`src/rtl/bydin_rs_arb.sv`:
```
// Round-robin owner of the shared RS(240,K) decoder for the two bydin
// timeslot deinterleaver channels: grant, stream one row, collect status.
module bydin_rs_arb #(
    parameter int unsigned ROW_LEN = 240,
    parameter int unsigned TO_CYC  = 2047
) (
    input  logic       clk,
    input  logic       reset_n,
    input  logic       ts0_row_req,
    input  logic [1:0] ts0_rs_mode,
    output logic       ts0_byte_rd,
    input  logic [7:0] ts0_byte,
    output logic       ts0_row_done,
    output logic       ts0_row_fail,
    input  logic       ts1_row_req,
    input  logic [1:0] ts1_rs_mode,
    output logic       ts1_byte_rd,
    input  logic [7:0] ts1_byte,
    output logic       ts1_row_done,
    output logic       ts1_row_fail,
    output logic       rs_en_in,
    output logic [7:0] rs_din,
    output logic [1:0] rs_mode,
    input  logic       rs_row_finish,
    input  logic       rs_cor_fail,
    output logic       rs_busy,
    output logic       rs_timeout
);

    localparam int unsigned CNT_W = $clog2(ROW_LEN);
    localparam int unsigned TO_W  = 11;
    localparam logic [CNT_W-1:0] LAST_BYTE = CNT_W'(ROW_LEN - 1);
    localparam logic [TO_W-1:0]  TO_LAST   = TO_W'(TO_CYC - 1);

    typedef enum logic [1:0] {
        IDLE,
        FEED,
        DRAIN,
        WAIT
    } state_e;

    state_e           state_q;
    logic             owner_q;
    logic             last_grant_q;
    logic [CNT_W-1:0] byte_cnt_q;
    logic [TO_W-1:0]  to_cnt_q;
    logic             drain_q;
    logic [1:0]       mode_q;
    logic             rd0_q;
    logic             rd1_q;
    logic             rd_dly_q;
    logic             en_q;
    logic [7:0]       din_q;
    logic             done0_q;
    logic             done1_q;
    logic             fail0_q;
    logic             fail1_q;
    logic             to_q;

    logic             grant_vld_d;
    logic             grant_ch_d;
    logic [7:0]       owner_byte;
    logic             done_any;

    // Owner of a tie is the channel that did not win last time.
    always_comb begin
        grant_vld_d = 1'b0;
        grant_ch_d  = 1'b0;
        unique case (1'b1)
            (ts0_row_req && ts1_row_req): begin
                grant_vld_d = 1'b1;
                grant_ch_d  = ~last_grant_q;
            end
            (ts0_row_req && !ts1_row_req): begin
                grant_vld_d = 1'b1;
                grant_ch_d  = 1'b0;
            end
            (ts1_row_req && !ts0_row_req): begin
                grant_vld_d = 1'b1;
                grant_ch_d  = 1'b1;
            end
            default: begin
                grant_vld_d = 1'b0;
                grant_ch_d  = 1'b0;
            end
        endcase
    end

    assign owner_byte = owner_q ? ts1_byte : ts0_byte;
    assign done_any   = done0_q | done1_q;

    always_ff @(posedge clk or negedge reset_n) begin
        if (!reset_n) begin
            state_q      <= IDLE;
            owner_q      <= 1'b0;
            last_grant_q <= 1'b1;
            byte_cnt_q   <= '0;
            to_cnt_q     <= '0;
            drain_q      <= 1'b0;
            mode_q       <= 2'b00;
            rd0_q        <= 1'b0;
            rd1_q        <= 1'b0;
            rd_dly_q     <= 1'b0;
            en_q         <= 1'b0;
            din_q        <= 8'h00;
            done0_q      <= 1'b0;
            done1_q      <= 1'b0;
            fail0_q      <= 1'b0;
            fail1_q      <= 1'b0;
            to_q         <= 1'b0;
        end else begin
            // Read strobe -> buffer data -> decoder byte, two stages.
            rd_dly_q <= rd0_q | rd1_q;
            en_q     <= rd_dly_q;
            din_q    <= rd_dly_q ? owner_byte : 8'h00;
            done0_q  <= 1'b0;
            done1_q  <= 1'b0;
            fail0_q  <= 1'b0;
            fail1_q  <= 1'b0;
            to_q     <= 1'b0;
            unique case (state_q)
                IDLE: begin
                    // Hold off while row_done is out so the owner can drop req.
                    if (grant_vld_d && !done_any) begin
                        owner_q      <= grant_ch_d;
                        last_grant_q <= grant_ch_d;
                        mode_q       <= grant_ch_d ? ts1_rs_mode : ts0_rs_mode;
                        rd0_q        <= ~grant_ch_d;
                        rd1_q        <= grant_ch_d;
                        byte_cnt_q   <= '0;
                        state_q      <= FEED;
                    end
                end
                FEED: begin
                    if (byte_cnt_q == LAST_BYTE) begin
                        rd0_q   <= 1'b0;
                        rd1_q   <= 1'b0;
                        drain_q <= 1'b0;
                        state_q <= DRAIN;
                    end else begin
                        byte_cnt_q <= byte_cnt_q + 1'b1;
                    end
                end
                DRAIN: begin
                    if (drain_q) begin
                        to_cnt_q <= '0;
                        state_q  <= WAIT;
                    end else begin
                        drain_q <= 1'b1;
                    end
                end
                WAIT: begin
                    to_cnt_q <= to_cnt_q + 1'b1;
                    if (rs_row_finish) begin
                        done0_q <= ~owner_q;
                        done1_q <= owner_q;
                        fail0_q <= ~owner_q & rs_cor_fail;
                        fail1_q <= owner_q & rs_cor_fail;
                        state_q <= IDLE;
                    end else if (to_cnt_q == TO_LAST) begin
                        done0_q <= ~owner_q;
                        done1_q <= owner_q;
                        fail0_q <= ~owner_q;
                        fail1_q <= owner_q;
                        to_q    <= 1'b1;
                        state_q <= IDLE;
                    end
                end
                default: begin
                    state_q <= IDLE;
                end
            endcase
        end
    end

    assign ts0_byte_rd  = rd0_q;
    assign ts1_byte_rd  = rd1_q;
    assign ts0_row_done = done0_q;
    assign ts1_row_done = done1_q;
    assign ts0_row_fail = fail0_q;
    assign ts1_row_fail = fail1_q;
    assign rs_en_in     = en_q;
    assign rs_din       = din_q;
    assign rs_mode      = mode_q;
    assign rs_busy      = (state_q != IDLE);
    assign rs_timeout   = to_q;

endmodule

```
`config.mk`:
```
export PLATFORM = asap7
export DESIGN_NAME = bydin_rs_arb
export DESIGN_NICKNAME = d
export VERILOG_FILES = /design/src/rtl/bydin_rs_arb.sv
export SDC_FILE = /design/constraint.sdc
export NUM_CORES = 1
export LEC_CHECK = 0
export BUFFER_PORTS_ARGS = -buffer_cell BUFx3_ASAP7_75t_R
export CAP_MARGIN = 15
export CORE_ASPECT_RATIO = 2
export CORE_MARGIN = 2.5
export CORE_UTILIZATION = 45
export CORNER = WC
export CTS_CLUSTER_SIZE = 25
export DETAILED_ROUTE_END_ITERATION = 10
export PLACE_DENSITY_LB_ADDON = 0.25
export SLEW_MARGIN = 40
export SYNTH_ARGS = -nofsm -noshare
export SYNTH_HDL_FRONTEND = slang
export SYNTH_SLANG_ARGS = --single-unit
```
`constraint.sdc`:
```
# times in ps, capacitances in fF
create_clock -name clk -period 1050 [get_ports clk]
set_input_delay 52.5 -clock clk [delete_from_list [all_inputs] [get_ports clk]]
set_output_delay 52.5 -clock clk [all_outputs]
set_load 5 [all_outputs]
```
Yosys cells after proc, flatten, opt, wreduce, memory -nomap -nowiden
Index checks and enable logic that the tools add are counted.
{"block": "word_totals", "word_cells": 90, "reg_bits": 43, "out_inout_bits": 19, "memories": 0, "ram_bits": 0, "latchBits": 0, "inputBits": 26, "rom_bits": 0}
{"block": "classes", "n_reduce_logical": 19, "shift": 0, "n_bitwise": 7, "eq_ne": 10, "n_div": 0, "n_addsub": 2, "n_mul": 0, "n_lt_le_gt_ge": 0, "muxes": 35}
{"cell": "8-bit two-way mux", "n": 4}
{"cell": "11-bit case mux with 2 select lines", "n": 1}
{"cell": "1-bit two-way mux", "n": 17}
{"cell": "8-bit case mux with 2 select lines", "n": 1}
{"cell": "2-bit two-way mux", "n": 6}
{"cell": "11-bit by 1-bit adder with 11-bit output, second input constant", "n": 1}
{"cell": "11-bit == test, second input constant", "n": 1}
{"cell": "11-bit two-way mux", "n": 1}
{"cell": "8-bit by 1-bit adder with 8-bit output, second input constant", "n": 1}
{"cell": "8-bit == test, second input constant", "n": 1}
{"cell": "2-bit inequality test, second input constant", "n": 4}
{"cell": "1-bit case mux with 2 select lines", "n": 4}
{"cell": "2-bit case mux with 4 select lines", "n": 1}
{"cell": "2-bit nonzero test", "n": 4}
{"cell": "2-bit AND reduction", "n": 3}
{"cell": "3-bit AND reduction", "n": 2}
{"cell": "2-bit == test, second input constant", "n": 2}
{"cell": "1-bit logical AND", "n": 4}
{"cell": "4-bit AND reduction", "n": 1}
{"cell": "1-bit zero test", "n": 3}
{"cell": "3-bit inequality test, second input constant", "n": 1}
{"cell": "1-bit inverter", "n": 3}
{"cell": "3-bit OR reduction", "n": 1}
{"cell": "1-bit bitwise AND", "n": 2}
{"cell": "other kinds (3)", "n": 4}

Logic depth before layout (Yosys ltp)
Gate-level depths: netlist of run 1.
{"block": "depth", "depth_word": 7, "depth_mapped": 6, "mapped_depth_nobuf": 4}

Least setup slack after synthesis of run 1
OpenSTA, ideal clock, no wires.
{"block": "synth_timing", "path_kind": "reg2reg", "from": "register byte_cnt_q[0]", "to": "register byte_cnt_q[7]", "setup_time_ps": 33.0, "setup_slack_ps": 647.7, "arrival_time_ps": 369.3, "path_stages_with_launch": 7, "path_buffers": 2, "required_ps": 1017.0, "period_less_slack_ps": 402.3, "cell_sequence": "DFFASRHQNx1 -> OR4x1 -> OR3x1 -> BUFx6f -> AOI21x1 -> AO32x1 -> BUFx3"}
{"block": "synth_between", "elab_chain_len": 3, "elab_cells_between_ends": 6, "classes_between": "1 x add/sub; 2 x eq/ne; 2 x mux; 1 x reduce/logical"}
{"element": "start, declared", "line": "45", "text": "logic [CNT_W-1:0] byte_cnt_q;"}
{"element": "start signal, assigned", "line": "141", "text": "byte_cnt_q <= byte_cnt_q + 1'b1;"}
{"element": "8-bit by 1-bit adder with 8-bit output or 8-bit == test (tied branches)", "line": "141, 135"}
{"element": "8-bit two-way mux or 2-bit inequality test (tied branches)"}
{"element": "8-bit case mux with 2 select lines or 3-bit AND reduction (tied branches)"}
Parallel ways exist; a longest one is shown, timed or not. The select of a mux whose other input is x is not followed.
A chain may end at the register's enable or synchronous reset.

Final worst setup path of run 1
{"block": "layout_timing", "from": "register state_q[0]", "to": "register state_q[1]"}
{"block": "layout_between", "elab_chain_len": 3, "elab_cells_between_ends": 10, "classes_between": "7 x eq/ne; 1 x mux; 2 x reduce/logical"}
{"element": "start, declared", "line": "42", "text": "state_e state_q;"}
{"element": "start signal, assigned", "line": "94", "text": "state_q <= IDLE;"}
{"element": "start signal, assigned", "line": "131", "text": "state_q <= FEED;"}
{"element": "start signal, assigned", "line": "139", "text": "state_q <= DRAIN;"}
{"element": "2-bit == test, or another cell as far along", "line": "121", "text": "unique case (state_q)"}
{"element": "3-bit inequality test (no line) or 2-bit inequality test (tied branches)"}
{"element": "4-bit AND reduction (no line)"}
Parallel ways exist; a longest one is shown, timed or not.

==> results.cfg, run 1 <==
[detailed_routing]
drt_iter0_drc = 43
routedWlPerCell_microns = 1.649
route.detailed.drc = 0
routed_wl_microns = 676
avgViaCountPerCell = 5.661
ant_nets = 0
dr.pass1.iters = 3
vias = 2321

[run_status]
status = finished, final reports clean

[setup_path]
arrival_ps = 473
required_ps = 1105
critical_path_class = reg2reg
cp-end-kind = flop
reg2reg_depth = 4
critical_path.startpoint_type = flop
path_max_fanout = 12

[clocking]
holdBufCountCts = 3
clk_latency_ps = 84
clk_pin_slew_worst_paths_ps = 40
cts_root_buffer = BUFx4
postCtsSetupBuffers = 0
cts_buffers = 5
cts_resized = 0
htree_levels = 2
clock_sinks = 43
cts_tree = done
cts.path.max_buffers = 2

[yosys]
ys_seq_area_share_pct = 49.47
syn-mean-instance-area_sq_um = 0.1420
synth_area_sq_um = 32.95
synth-main-ff-cell = DFFASRHQNx1
synth_top_area_share_pct = 49.47
synth_most_common_cell = DFFASRHQNx1
netlist_instances = 232
synth_commonest_cells = DFFASRHQNx1, INVx1, AO21x1
synth.distinct_cells = 31
netlist_top_cells_area = DFFASRHQNx1, AO21x1, AND2x2
synth_area_leader_cell = DFFASRHQNx1
yosys_warnings = 1
synth_seq_cells = 43
ys_async_sr_fraction_pct = 100.0

[global_route]
grt_overflow = 0
grt_pass1_wl_mm = 1.106
grt_usage_pct = 4.508
grt_max_degree = 18
first_global_vias = 2287

[die]
die_w_microns = 11.05
start_util_pct = 46.27
die_h_microns = 17.10
num_rows = 44
die-area_sq_um = 189.0
ios = 45
coreArea_sq_um = 71.21

[timing]
setup_viol = 0
maxSlewHeadroom_pct = 49.70
fin_skew_ps = 6.108
tightest_slew_ps = 161.0
fin_tns_setup_ps = 0
max_freq_ghz = 2.395
post-route-min-period_ps = 417.6
fin_crit_sh_pct = 39.77
rsz0062_at_grt = no
slew_viol_final = 0
hold_viol_final = 0

[finish]
final_area_sq_um = 41.93
antenna_cells = 0
drive_above_1_share_pct = 31.68
fillCellCount = 436
synthToLayoutAreaGrowth_pct = 27.26
final_nets = 347

[pwr]
leakage_uw = 0.4187
ir_drop_uv = 659.9
power_uw = 109.5
p_per_area_nw_per_um2 = 2612

[worst_hold_path]
hold_path_class = in2async

[placed_design]
gp_congestion = 0.5002
dp.final_hpwl_microns = 555.3
place.port_buffers = 44
place_area_sq_um = 40.84

[run]
maxCapViolCount = 0
worst paths after layout:
path	slack, ps	start	end
worst min-delay path	8	reset_n	last_grant_q
max in group asynchronous	977	reset_n	rs_din[4]
worst max register to register	632	state_q[0]	state_q[1]
worst max-delay path	632	state_q[0]	state_q[1]
min in group clk	17	rs_cor_fail	ts0_row_fail
worst min register to register	77	ts1_byte_rd	rd_dly_q
flip-flops by register name, indices dropped and copies added (netlist names):
| register | count |
|---|---|
| rs_mode | 2 |
| ts1_row_done | 1 |
| rd_dly_q | 1 |
| ts0_row_fail | 1 |
| ts1_row_fail | 1 |
| owner_q | 1 |
| state_q | 2 |
| to_cnt_q | 11 |
| byte_cnt_q | 8 |
| rs_en_in | 1 |
| rs_din | 8 |
| last_grant_q | 1 |
| drain_q | 1 |
| ts0_row_done | 1 |
| ts0_byte_rd | 1 |
| rs_timeout | 1 |
| ts1_byte_rd | 1 |
through the flow:
| step | hold WS (ps) | cells | setup WS, ps | util [%] |
|---|---|---|---|---|
| floorplan | 9.658 | 274 | 647.7 | - |
| detailed placement | 60.03 | 399 | 639.7 | 57.35 |
| global route | 4.717 | 410 | 615.4 | 58.89 |
| finish | 7.930 | 410 | 632.4 | 58.89 |
| CTS | 5.651 | 410 | 632.8 | 58.89 |
| global placement | 78.11 | 397 | 644.1 | 56.82 |
logic make-up (layout without fill, tap and decap cells):
logic type / count (synthesis) / in the layout / synth area share [%]
xor+xnor: 1 / 1 / 0.5310
other cells: 1 / 43 / 0.1327
buf+inv: 49 / 97 / 7.566
compound gates: 65 / 65 / 21.99
flops: 43 / 43 / 49.47
simple gates: 73 / 73 / 20.31
cell type report:
cell class	instances	area [sq um]	share of cell area (%)
clock inverter	2	0.1895	0.4520
multi-input combinational	139	14.11	33.66
timing repair buffer	49	4.447	10.61
sequential	43	16.30	38.87
clock buffer	6	0.6853	1.634
inverter	40	1.750	4.172
tap	88	2.566	6.120
tie	43	1.881	4.485
where the power goes:
part           internal (uW)  leakage, uW  switching, uW
sequential              39.1       0.0914           5.89
combinational           20.3        0.313           20.9
clock                   10.2       0.0147           12.7
critical path, cell delays in order (launching register included):
cell and delay [ps]:
DFFASRHQNx1 129, INVx1 82, AND2x2 82, AND4x1 64, AO21x1 29
layout by cell type (no fill, tap or decap), drive strengths merged, types with 4 or more instances in the layout:
master,instances
BUF,55
DFFASRHQN,43
TIEHI,43
INV,42
AO21,24
AND2,21
OAI21,12
AND3,11
OA21,10
OR3,8
NAND2,7
NOR2,7
OR2,6
OR4,6
AOI21,4
OA211,4
metal layers:
| metal | routed length (microns) | up-vias | track usage (%) |
|---|---|---|---|
| M5 | 56 | 0 | 2.650 |
| M3 | 354 | 116 | 9.649 |
| M1 | - | 910 | - |
| M2 | 213 | 1263 | 7.796 |
| M6 | 0 | 0 | 0 |
| M4 | 52 | 32 | 1.801 |
| M7 | 0 | - | 0 |
(Power assumes the default switching activity.)
==> inputs of run 2 (changes only) <==
--- a/config.mk
+++ b/config.mk
@@ -5,6 +5,7 @@
 export SDC_FILE = /design/constraint.sdc
 export NUM_CORES = 1
 export LEC_CHECK = 0
+export ABC_AREA = 1
 export BUFFER_PORTS_ARGS = -buffer_cell BUFx3_ASAP7_75t_R
 export CAP_MARGIN = 15
 export CORE_ASPECT_RATIO = 2
==> constraint.sdc (replaced) <==
# times in ps, capacitances in fF
create_clock -name clk -period 428 [get_ports clk]
set_input_delay 21.4 -clock clk [delete_from_list [all_inputs] [get_ports clk]]
set_output_delay 21.4 -clock clk [all_outputs]
set_load 5 [all_outputs]
==> run 2 against run 1 <==
  * Wire length up 6.8%
  * Synthesized area grew 4.5%
  * Critical path type unchanged
  * Synthesized cell count increased by 6.5%
  * Combinational power grew to 5.8 times the previous value
  * Sequential cell count unchanged
==> results.cfg, run 2 <==
[run_status]
status = finished, final reports clean

[global_route]
grt_max_degree = 19
grt_usage_pct = 4.710
grt_pass1_wl_mm = 1.167
first_global_vias = 2433
grt_overflow = 0

[setup_path]
reg2reg_depth = 7
cp-end-kind = flop
rr_endpoint = rs_mode[1]
rrSetupSlack_ps = 18
critical_path_class = reg2reg
critical_path.startpoint_type = flop
r2r-start = state_q[0]
required_ps = 481
path_max_fanout = 5
arrival_ps = 463

[finish]
top_register = to_cnt_q
final_nets = 405
final_cell_mix = INVx1, BUFx2, BUFx3
synthToLayoutAreaGrowth_pct = 35.79
mostFrequentLayoutCell = INVx1
fillCellCount = 384
drive_above_1_share_pct = 37.99
largest_reg_flops = 11
antenna_cells = 0
post-route-util_pct = 63.05

[clocking]
clk_pin_slew_worst_paths_ps = 35
cts_tree = done
cts_resized = 0
htree_levels = 2
postCtsSetupBuffers = 0
cts.path.max_buffers = 2
cts_buffers = 5
clk_latency_ps = 81
cts_root_buffer = BUFx4
holdBufCountCts = 39
clock_sinks = 43

[detailed_routing]
routedWlPerCell_microns = 1.539
vias = 2516
drt_iter0_drc = 64
route.detailed.drc = 0
avgViaCountPerCell = 5.365
dr.pass1.iters = 2
ant_nets = 0
routed_wl_microns = 722

[timing]
maxSlewHeadroom_pct = 56.46
max_freq_ghz = 2.440
post-route-min-period_ps = 409.8
rsz0062_at_grt = no
tightest_slew_ps = 139.3
setup_viol = 0
slew_viol_final = 0
hold_viol_final = 0
fin_skew_ps = 5.241
fin_tns_setup_ps = 0
fin_crit_sh_pct = 95.76

[die]
num_rows = 45
start_util_pct = 46.43
ios = 45
die-area_sq_um = 194.2
coreArea_sq_um = 74.14
die_w_microns = 11.18
die_h_microns = 17.37

[yosys]
synth.distinct_cells = 29
synth_commonest_cells = INVx1, DFFASRHQNx1, OA21x2
yosys_warnings = 1
syn-mean-instance-area_sq_um = 0.1394
ys_async_sr_fraction_pct = 100.0
netlist_instances = 247
synth_seq_cells = 43
synth_area_sq_um = 34.42
synth_area_leader_cell = DFFASRHQNx1
synth_most_common_cell = INVx1
ys_seq_area_share_pct = 47.35
synth_top_area_share_pct = 47.35
netlist_top_cells_area = DFFASRHQNx1, OA21x2, INVx1
synth-main-ff-cell = DFFASRHQNx1

[run]
maxCapViolCount = 0

[placed_design]
dp.final_hpwl_microns = 559.6
place.port_buffers = 44
gp_congestion = 0.5226

[worst_hold_path]
hold_path_class = in2async

[pwr]
leakage_uw = 0.4676
power_uw = 428.7
p_per_area_nw_per_um2 = 9170
ir_drop_uv = 2352
[run 2: changes by cell type in the layout (fill, tap and decap cells not counted), sizes merged, moves of 9 or more]
cell and delta:
OA21 +14, AND2 -17, NAND2 +20, NOR2 +16
AO21 -16, BUF +44, INV +9
[run 2: kinds of logic (layout without fill, tap and decap cells)]
logic type | count (synthesis) | in the layout | synth area share [%]
simple gates | 72 | 72 | 20.08
compound gates | 66 | 66 | 21.26
buf+inv | 60 | 150 | 8.852
flops | 43 | 43 | 47.35
xor+xnor | 5 | 5 | 2.330
other cells | 1 | 43 | 0.1271
[run 2: stage by stage]
stage	area (sq um)	setup slack, ps	hold WS (ps)	instances
floorplan	36.26	46.26	-21.44	289
global placement	42.57	46.94	52.37	421
detailed placement	43.01	37.28	25.04	423
CTS	46.74	19.45	1.202	469
global route	46.74	2.167	1.459	469
finish	46.74	18.15	3.499	469
[run 2: report_power, final]
group	internal [uW]	leakage [uW]	total [uW]	switching, uW
combinational	103	0.363	240	137
sequential	111	0.0889	131	19.5
clock	30.3	0.0158	57.8	27.5
total	244	0.468	429	184
[run 2: worst max-delay path by stage]
stage	startpoint	depth (start not counted)	slack, ps	endpoint
after detailed placement	byte_cnt_q[1]	7	37	byte_cnt_q[5]
after CTS	state_q[0]	7	19	rs_mode[1]
after floorplan	state_q[1]	7	46	ts1_byte_rd
after global routing	state_q[0]	7	2	rs_mode[1]
after global placement	byte_cnt_q[1]	6	47	byte_cnt_q[0]
final	state_q[0]	7	18	rs_mode[1]
[run 2: final cells by class]
| class | instances | area, sq um | area share [%] |
|---|---|---|---|
| Sequential cell | 43 | 16.30 | 34.87 |
| Multi-Input combinational cell | 143 | 15.03 | 32.16 |
| Timing Repair Buffer | 92 | 7.640 | 16.34 |
| Tap cell | 90 | 2.624 | 5.614 |
| Inverter | 51 | 2.377 | 5.084 |
| Tie cell | 43 | 1.881 | 4.024 |
| Clock buffer | 7 | 0.8894 | 1.903 |
[run 2: routing by layer]
metal	vias to the layer above	GRT usage, %	wire length [microns]
M4	42	1.190	32
M1	1003	-	-
M6	0	0	0
M3	97	11.11	418
M2	1374	7.916	220
M7	-	0	0
M5	0	2.332	50
[run 2: critical path, stage by stage, from the launching register on]
cell and delay, ps:
DFFASRHQNx1 130, AND2x2 56, NAND2x2 35, INVx1 37
NAND2x1 42, OAI22x1 28, AOI21x1 21, BUFx2 29
